===== src/rtl/usb_rx_deserializer.sv =====
// Serial-to-parallel receiver: accumulates accepted bits into DATA_WIDTH-bit words and hands
// completed words to the consumer through a holding register with valid/ack and overrun flag.
module usb_rx_deserializer #(
   parameter int unsigned DATA_WIDTH = 8,
   parameter bit          SHIFT_MSB  = 1'b0
) (
   input  logic                              clk,
   input  logic                              n_rst,
   input  logic                              clear,
   input  logic                              shift_enable,
   input  logic                              skip_bit,
   input  logic                              d_orig,
   input  logic                              word_ack,
   output logic [DATA_WIDTH-1:0]             rcv_data,
   output logic [$clog2(DATA_WIDTH+1)-1:0]   bit_count,
   output logic [DATA_WIDTH-1:0]             word_data,
   output logic                              word_valid,
   output logic                              overrun
);

   localparam int unsigned CntW = $clog2(DATA_WIDTH + 1);
   localparam logic [CntW-1:0] LastBit = CntW'(DATA_WIDTH - 1);

   logic                  accept;
   logic                  complete;
   logic [DATA_WIDTH-1:0] shifted;

   always_comb begin
      accept   = shift_enable & ~skip_bit;
      complete = accept & ~clear & (bit_count == LastBit);
      if (SHIFT_MSB) begin
         shifted = {rcv_data[DATA_WIDTH-2:0], d_orig};
      end else begin
         shifted = {d_orig, rcv_data[DATA_WIDTH-1:1]};
      end
   end

   always_ff @(posedge clk or negedge n_rst) begin
      if (!n_rst) begin
         rcv_data   <= '1;
         bit_count  <= '0;
         word_data  <= '1;
         word_valid <= 1'b0;
         overrun    <= 1'b0;
      end else begin
         // clear flushes the partial word only; the holding register is left to the consumer
         if (clear) begin
            rcv_data  <= '1;
            bit_count <= '0;
            overrun   <= 1'b0;
         end else if (accept) begin
            rcv_data  <= shifted;
            bit_count <= complete ? '0 : bit_count + 1'b1;
         end

         if (complete) begin
            word_data  <= shifted;
            word_valid <= 1'b1;
            if (word_valid && !word_ack) begin
               overrun <= 1'b1;
            end
         end else if (word_ack) begin
            word_valid <= 1'b0;
         end
      end
   end

endmodule


===== config.mk =====
export PLATFORM = asap7
export DESIGN_NAME = usb_rx_deserializer
export DESIGN_NICKNAME = d
export VERILOG_FILES = /design/src/rtl/usb_rx_deserializer.sv
export SDC_FILE = /design/constraint.sdc
export NUM_CORES = 1
export LEC_CHECK = 0
export ABC_AREA = 0
export BUFFER_PORTS_ARGS = -buffer_cell BUFx2_ASAP7_75t_R
export CAP_MARGIN = 20
export CORE_MARGIN = 1.2
export CORE_UTILIZATION = 35
export CORNER = BC
export CTS_BUF_LIST = BUFx4_ASAP7_75t_R BUFx8_ASAP7_75t_R
export DETAILED_ROUTE_END_ITERATION = 10
export HOLD_SLACK_MARGIN = 15.0
export SYNTH_ARGS = -nofsm -noshare
export SYNTH_HDL_FRONTEND = slang
export SYNTH_SLANG_ARGS = --single-unit

===== constraint.sdc =====
# times in ps, capacitances in fF
create_clock -name clk -period 190 [get_ports clk]
set_input_delay 0 -clock clk [delete_from_list [all_inputs] [get_ports clk]]
set_output_delay 0 -clock clk [all_outputs]
set_load 2 [all_outputs]

* Word-level counts from Yosys, hierarchy flattened *
Index checks and enable logic that the tools add are counted.

storage, ports and cells
  bits in writable memories = 0
  input bits = 7
  word-level logic and storage cells = 26
  latch bits = 0
  memories = 0
  bits in registers = 22
  memory bits (read-only) = 0
  output and inout bits = 22

operators by class
  multiply operators = 0
  equal/unequal tests = 1
  shift operators = 0
  bitwise logic cells = 5
  add/sub/neg operators = 1
  magnitude comparators = 0
  reduce and logical (&&, ||, !) cells = 4
  divide/modulo/power cells = 0
  muxes and demuxes = 10

operator list
  operator               number
  $mux W8                2
  $mux W4                3
  $mux W1                5
  $add A4 B1 Y4 const B  1
  $eq A4 B3 Y1 const B   1
  $reduce_bool A2 Y1     2
  $and A1 B1 Y1          3
  $not A1 Y1             2
  $logic_and A1 B1 Y1    1
  $logic_not A1 Y1       1

* Logic depth before layout (Yosys ltp) *
Gate-level depths: netlist of run 1.

  depth in word-level cells = 7
  depth in mapped cells = 6
  gate-level depth less buffers = 4

* Worst setup path before layout of run 1 *
No wires, ideal clock.

  kind = reg2reg
  from = register bit_count[0]
  to = register overrun
  setup time = 14.7 ps
  cell stages (with the launch flop) = 6
  arrival = 137.9 ps
  clock period less this slack = 152.6 ps
  slack = 37.4 ps
  buffers on the path = 1
  required time = 175.3 ps
  path through = DFFASRHQNx1 NOR2x1 AND4x2 BUFx6f AND4x1 OA21x2

between the ends
  cells in the longest elaborated chain, start to end = 3

RTL lines
  what                      line  text
  start: declaration        15    output logic [$clog2(DATA_WIDTH+1)-1:0] bit_count,
  start signal: assignment  53    bit_count <= complete ? '0 : bit_count + 1'b1;
  $eq A4 B3 Y1              30    complete = accept & ~clear & (bit_count == LastBit);
  $and A1 B1 Y1             30
  $mux W1                   56    if (complete) begin
  end signal: assignment    44    overrun <= 1'b0;
  end signal: assignment    50    overrun <= 1'b0;
  end signal: assignment    60    overrun <= 1'b1;
  end: declaration          18    output logic overrun

No other way between the ends.
A chain may end at the register's enable or synchronous reset.

* Final worst setup path of run 1 *
  from = register bit_count[0]
  to = register word_valid

between the ends
  cells in the longest elaborated chain, start to end = 3
  elaborated cells on any way between the ends = 4
  those cells by class = eq/ne: 1; mux: 1; bitwise: 1; reduce/logical: 1

RTL lines
  what                                           line  text
  $eq A4 B3 Y1 (*)                               30
  $and A1 B1 Y1 (*)                              30
  $mux W1 or $reduce_bool A2 Y1 (tied branches)  n/a
  end signal: assignment                         43    word_valid <= 1'b0;
  end signal: assignment                         58    word_valid <= 1'b1;
  end signal: assignment                         63    word_valid <= 1'b0;
  end: declaration                               17    output logic word_valid,

Every way passes the cells marked *; elsewhere a longest branch is shown, timed or not.

==> impl_metrics.tcl, run 1 <==
set metrics [dict create \
    clockBufferDepth 2 \
    num_antenna_cells 0 \
    netlist_area_sq_um 15.4 \
    wl_per_cell_um 1.30 \
    syn_to_final_growth_pct 38.8 \
    final-seq-area_sq_um 8.34 \
    wirelength_um 300 \
    setup-tns-final_ps 0 \
    fin_crit_ps 164 \
    wl_m2_um 113 \
    power_density_nw_per_um2 12600 \
    die_area_sq_um 81.7 \
    r2r_end "word_valid" \
    r2r_cells 5 \
    final_common_cell "BUFx2" \
    wl_m4_um 25 \
    dp_hpwl_um 224 \
    worstSetupStartpointType "register" \
    total_leakage_power_nw 11.3 \
    clk_latency_ps 40 \
    slew_headroom 0.724 \
    cts_tree "done" \
    fin_cells 230 \
    max_freq_mhz 6090 \
    r2r_slack_ps 26 \
    rsz0062_at_grt "no" \
    synth_flop_cell "DFFASRHQNx1" \
    root_buffer "BUFx4" \
    drtPass1Iterations 3 \
    row_count 24 \
    grt_use_total 0.0495 \
    cts.sinks 22 \
    yosysSeqAreaShare 0.541 \
    fin_util 0.502 \
    fin_nets 190 \
    drive_gt1_frac 0.390 \
    first_global_vias 1176 \
    core-area_sq_um 42.7 \
    final_cell_mix "BUFx2, INVx1, AO21x1, DFFASRHQNx1, TIEHIx1" \
    final-hold-violation-count 0 \
    netlist_instances 111 \
    drt-vias-per-instance 5.11 \
    crit_type "register to register" \
    power.total_mw 0.269 \
    final.fill_count 238 \
    clkSlewWorstSetupHoldPaths_ps 19 \
    start_util 0.361 \
    worstPathArrival_ps 193 \
    drtIter0Drc 23 \
    fin_skew_ps 2.37 \
    max_cap_violations 0 \
    hold_path.class "input port to async pin" \
    grt_first_pass_wirelength_um 507 \
    drc_errors 0 \
    post-route-period-util 0.864 \
    multi_input_area_sq_um 5.29 \
    synthArstFlopShare 1.00 \
    worstPathRequired_ps 219 \
    setup_slack_ps 25.8 \
    vias 1176 \
    crit_start "bit_count[0]" \
    path_max_fanout 11 \
    portBuffers 28 \
    cts_buffers 3 \
    dp.cells 203 \
    critPathCaptureType "register" \
    place.gp.congestion 0.470 \
    fp.dieH_um 9.04 \
    antenna_left 0 \
    avgSynthCellArea_sq_um 0.139 \
    regToRegStartpoint "bit_count[0]" \
    worst_pin_slew_ps 88.4 \
    synth_warnings 1 \
    synthDistinctLibCells 20 \
    die_w_um 9.04 \
    status "finished, final reports clean" \
    setup_violations 0 \
    grt_max_degree 23 \
    ioPinCount 29 \
    wl_m3_um 146 \
    ys_ff_latch 22 \
    cts_max_level 1 \
    dp_worst_setup_slack_ps 33.7 \
    overflow 0 \
    drv_slew 0 \
    peakVddDrop_uv 3100 \
]
==> Yosys cell counts (2+ instances only) <==
cell          n  area, sq um
BUFx6f        2        0.292
AO21x1       25         2.19
OA21x2        8        0.816
AND3x1        3        0.262
BUFx2         2        0.146
OR3x1        10        0.875
DFFASRHQNx1  22         8.34
XNOR2x2       2        0.321
AND2x2        2        0.175
INVx1        25         1.09
==> how the worst max path moves through the flow <==
stage | endpoint | depth (start not counted) | slack, ps
global placement | word_data[4] | 4 | 38
finish | word_valid | 5 | 26
global route | word_valid | 5 | 21
CTS | word_valid | 5 | 27
detailed placement | word_data[4] | 4 | 34
floorplan | overrun | 5 | 37
==> report_power, final <==
part	switching [mW]	internal, mW
clock	0.0544	0.0617
combinational	0.0216	0.0138
sequential	0.000994	0.117
==> worst max-delay path, stage by stage, from the launching register on <==
cell and delay [ps]:
DFFASRHQNx1 51, NOR2x1 13, AND4x2 39, NAND2x1 25, OAI21x1 9, BUFx2 14
==> layer usage <==
metal	GRT usage	share of wire
M7	0	0
M6	0	0
M5	0.0200	0.050
M4	0.0181	0.083
M3	0.100	0.49
M2	0.103	0.38
==> area by class of cell <==
cell class,count,area share
clock buffers,4,0.0225
inverters,27,0.0572
multi-input cells,56,0.247
flip-flops and latches,22,0.389
well taps,48,0.0654
tie cells,22,0.0449
repair buffers,51,0.174
==> stage by stage <==
stage	area, sq um	hold slack [ps]
final	21.4	15.3
after global routing	21.4	17.5
after CTS	21.4	16.0
after detailed placement	19.3	9.51
after global placement	19.3	9.67
after floorplan	16.3	-25.8
==> what timing repair did <==
item                                    in CTS  in global routing
setup buffers                                0                  0
hold endpoints to repair                    37                  0
endpoints found under the setup margin       0                  0
hold buffers                                23                  0
gates resized for setup                      0                  0
==> flip-flops by register name, indices dropped and copies added (netlist names) <==
register	cells
overrun	1
word_valid	1
bit_count	4
word_data	8
rcv_data	8
==> cells by family after synthesis <==
kind of cell,Yosys count,share of synthesized area
AOI/OAI and AO/OA,34,0.202
xor gates and xnor gates,2,0.0208
buffers and inverters,32,0.113
DFF,22,0.541
other,1,0.00284
and+or+nand+nor,20,0.120
Power figures use the tool's default switching activity.
==> inputs of run 2 (changes only) <==
==> constraint.sdc (replaced) <==
# times in ps, capacitances in fF
create_clock -name clk -period 190 [get_ports clk]
set_input_delay 57 -clock clk [delete_from_list [all_inputs] [get_ports clk]]
set_output_delay 57 -clock clk [all_outputs]
set_load 10 [all_outputs]
==> impl_metrics.tcl, run 2 (same netlist as run 1, synthesis figures left out) <==
set metrics [dict create \
    holdWs_ps 23.2 \
    syn_to_final_growth_pct 31.4 \
    worstPathRequired_ps 133 \
    worstPathArrival_ps 129 \
    grt_max_degree 23 \
    clkSlewWorstSetupHoldPaths_ps 18 \
    cpLargestDelayFamily "flip-flops" \
    antenna_left 0 \
    hold_path.class "input port to register" \
    final_cell_mix "BUFx2, INVx1, AO21x1, DFFASRHQNx1, TIEHIx1" \
    setup_slack_ps 3.80 \
    critPathCaptureType "output port" \
    final-hold-violation-count 0 \
    drt-vias-per-instance 5.46 \
    drive_gt1_frac 0.327 \
    wirelength_um 309 \
    finish.instance_area_sq_um 20.3 \
    die_w_um 9.04 \
    core-area_sq_um 42.7 \
    setup-tns-final_ps 0 \
    max_freq_mhz 5370 \
    final_common_cell "BUFx2" \
    row_count 24 \
    cts_max_level 1 \
    final-seq-area_sq_um 8.34 \
    setup_violations 0 \
    power_density_nw_per_um2 13300 \
    peakVddDrop_uv 2600 \
    dp_worst_setup_slack_ps 17.6 \
    status "finished, final reports clean" \
    fin_nets 173 \
    vias 1162 \
    max_cap_violations 0 \
    worstPathCellList "INVx1, BUFx2" \
    cpMaxStageDelayCell "DFFASRHQNx1" \
    clockBufferDepth 2 \
    crit_type "register to output port" \
    r2r_slack_ps 19 \
    holdBufCountCts 0 \
    multi_input_area_sq_um 5.29 \
    worst_pin_slew_ps 89.3 \
    overflow 0 \
    fin_skew_ps 2.24 \
    post-route-period-util 0.980 \
    crit_buf_inv 2 \
    fin_crit_ps 186 \
    start_util 0.361 \
    portBuffers 28 \
    power.total_mw 0.269 \
    ioPinCount 29 \
    final.fill_count 236 \
    total_leakage_power_nw 10.4 \
    worstSetupStartpointType "register" \
    path_max_fanout 4 \
    die_area_sq_um 81.7 \
    cts_buffers 3 \
    fin_util 0.475 \
    root_buffer "BUFx4" \
    clk_latency_ps 39 \
    place.gp.congestion 0.470 \
    grt_first_pass_wirelength_um 495 \
    cts.sinks 22 \
    fin_cells 213 \
    fp.dieH_um 9.04 \
    num_antenna_cells 0 \
    post_dp_cell_area_sq_um 19.7 \
    cts_tree "done" \
    drc_errors 0 \
    drtPass1Iterations 2 \
    dp.cells 208 \
    first_global_vias 1098 \
    dp_hpwl_um 246 \
    worst_path_largest_cell_delay_ps 53 \
    grt_use_total 0.0490 \
    drtIter0Drc 20 \
    slew_headroom 0.721 \
    cts_setup_buffers 0 \
    drv_slew 0 \
    wl_per_cell_um 1.45 \
    top_regs "rcv_data x8, word_data x8, bit_count x4" \
    cts-resized-gates 0 \
    rsz0062_at_grt "no" \
]
run 2: per-layer routing:
metal / GRT usage / up-vias / wire, um
M2: 0.0987 / 639 / 107
M3: 0.0956 / 68 / 151
M1: - / 436 / -
M6: 0 / 0 / 0
M4: 0.0192 / 19 / 27
M5: 0.0270 / 0 / 22
M7: 0 / - / 0
run 2: path summary, 6_finish.rpt:
path	start	depth (start not counted)	to
setup / recovery	bit_count[3]	2	bit_count[3]
hold / removal	word_ack	2	word_valid
setup reg to reg	bit_count[0]	5	word_data[1]
hold reg to reg	word_valid	1	word_valid
max in group asynchronous	n_rst	1	rcv_data[2]
min in group asynchronous	n_rst	1	overrun
run 2: cell type report:
class                   instances  area share
flip-flops and latches         22       0.412
multi-input cells              56       0.261
repair buffers                 34       0.127
well taps                      48      0.0691
inverters                      27      0.0604
tie cells                      22      0.0475
clock buffers                   4      0.0237
run 2: power by group:
part           internal [mW]  switching (mW)
Combinational         0.0112          0.0255
Sequential             0.117        0.000891
Clock                 0.0616          0.0533
==> inputs of run 3 (changes only) <==
CAP_MARGIN = 15   (was 20)
MAX_ROUTING_LAYER = M5   (was not set)
==> impl_metrics.tcl, run 3 (same netlist as run 1, synthesis figures left out) <==
set metrics [dict create \
    status "finished, final reports clean" \
    cpLargestDelayFamily "flip-flops" \
    drt-vias-per-instance 5.41 \
    grt_first_pass_wirelength_um 490 \
    total_leakage_power_nw 10.5 \
    power_density_nw_per_um2 12400 \
    dp_hpwl_um 244 \
    portBuffers 28 \
    final_cell_mix "BUFx2, INVx1, AO21x1, DFFASRHQNx1, TIEHIx1" \
    antenna_left 0 \
    worstPathCellList "INVx1, BUFx2" \
    wl_per_cell_um 1.42 \
    cts-resized-gates 0 \
    start_util 0.361 \
    worstSetupStartpointType "register" \
    die_area_sq_um 81.7 \
    grt_max_degree 23 \
    max_cap_violations 0 \
    dp_worst_setup_slack_ps 18.1 \
    fin_nets 174 \
    crit_type "register to output port" \
    holdBufCountCts 0 \
    final-seq-area_sq_um 8.34 \
    die_w_um 9.04 \
    max_freq_mhz 5370 \
    slew_headroom 0.724 \
    power.total_mw 0.252 \
    place.gp.congestion 0.492 \
    cts_max_level 1 \
    drive_gt1_frac 0.331 \
    vias 1158 \
    multi_input_area_sq_um 5.29 \
    worstPathArrival_ps 129 \
    setup-tns-final_ps 0 \
    crit_buf_inv 2 \
    worst_path_largest_cell_delay_ps 48 \
    drtPass1Iterations 2 \
    syn_to_final_growth_pct 31.3 \
    peakVddDrop_uv 3150 \
    critPathCaptureType "output port" \
    holdWs_ps 23.6 \
    ioPinCount 29 \
    finish.instance_area_sq_um 20.3 \
    root_buffer "BUFx4" \
    drc_errors 0 \
    grt_use_total 0.0640 \
    clkSlewWorstSetupHoldPaths_ps 18 \
    drv_slew 0 \
    final.fill_count 247 \
    final-hold-violation-count 0 \
    clk_latency_ps 40 \
    fin_skew_ps 2.12 \
    path_max_fanout 3 \
    worstPathRequired_ps 133 \
    fin_crit_ps 186 \
    post_dp_cell_area_sq_um 19.7 \
    fp.dieH_um 9.04 \
    hold_path.class "input port to register" \
    row_count 24 \
    setup_slack_ps 3.81 \
    post-route-period-util 0.980 \
    cpMaxStageDelayCell "DFFASRHQNx1" \
    setup_violations 0 \
    final_common_cell "BUFx2" \
    top_regs "rcv_data x8, word_data x8, bit_count x4" \
    num_antenna_cells 0 \
    drtIter0Drc 31 \
    clockBufferDepth 2 \
    rsz0062_at_grt "no" \
    wirelength_um 304 \
    overflow 0 \
    first_global_vias 1072 \
    core-area_sq_um 42.7 \
    cts.sinks 22 \
    worst_pin_slew_ps 88.3 \
    cts_tree "done" \
    cts_buffers 3 \
]
## run 3: changes by cell type in the layout (fill, tap and decap cells not counted), sizes merged
cell	before	now
INV	27	28
## run 3: where the power goes
| group | switching (mW) | internal [mW] | total (mW) | leakage (nW) |
|---|---|---|---|---|
| logic | 0.0254 | 0.0112 | 0.0365 | 7.75 |
| clock network | 0.0568 | 0.0409 | 0.0978 | 0.277 |
| registers | 0.000882 | 0.117 | 0.118 | 2.44 |
| total | 0.0831 | 0.169 | 0.252 | 10.5 |
## run 3: layout make-up
type,instances,share of cell area
sequential,22,0.412
inverter,27,0.0605
tie,22,0.0475
multi-input combinational,56,0.261
timing repair buffer,35,0.131
tap,48,0.0691
clock buffer,3,0.0151
clock inverter,1,0.00360
## run 3: worst paths after layout
check,start,to,slack (ps),cells past startpoint
max,bit_count[0],bit_count[0],4,2
min,word_ack,word_valid,24,2
max reg2reg,bit_count[0],word_data[4],23,5
min reg2reg,word_valid,word_valid,39,1
max in group asynchronous,n_rst,rcv_data[7],120,1
min in group asynchronous,n_rst,overrun,29,1
## run 3: repair_timing
item | 4_1_cts | 5_1_grt
setup endpoints to repair | 0 | 2
setup buffers | 0 | 2
hold endpoints to repair | 0 | 0
## run 3: stage by stage
step / util / instances
2_1_floorplan: - / 132
3_3_place_gp: 0.461 / 208
3_5_place_dp: 0.461 / 208
4_1_cts: 0.470 / 212
5_1_grt: 0.474 / 214
6_report: 0.474 / 214
## run 3: metal layers
| layer | GRT usage | vias up | wire, um |
|---|---|---|---|
| M7 | - | - | 0 |
| M6 | - | 0 | 0 |
| M5 | 0.0270 | 0 | 22 |
| M4 | 0.0212 | 23 | 23 |
| M3 | 0.0932 | 66 | 148 |
| M2 | 0.100 | 631 | 109 |
| M1 | - | 438 | - |
## run 3: worst reg2reg max path, stage by stage (launching register included)
cell and delay, ps:
DFFASRHQNx1 48, BUFx3 18, NOR2x1 9, AND4x2 40, NAND2x1 26, OA21x2 25
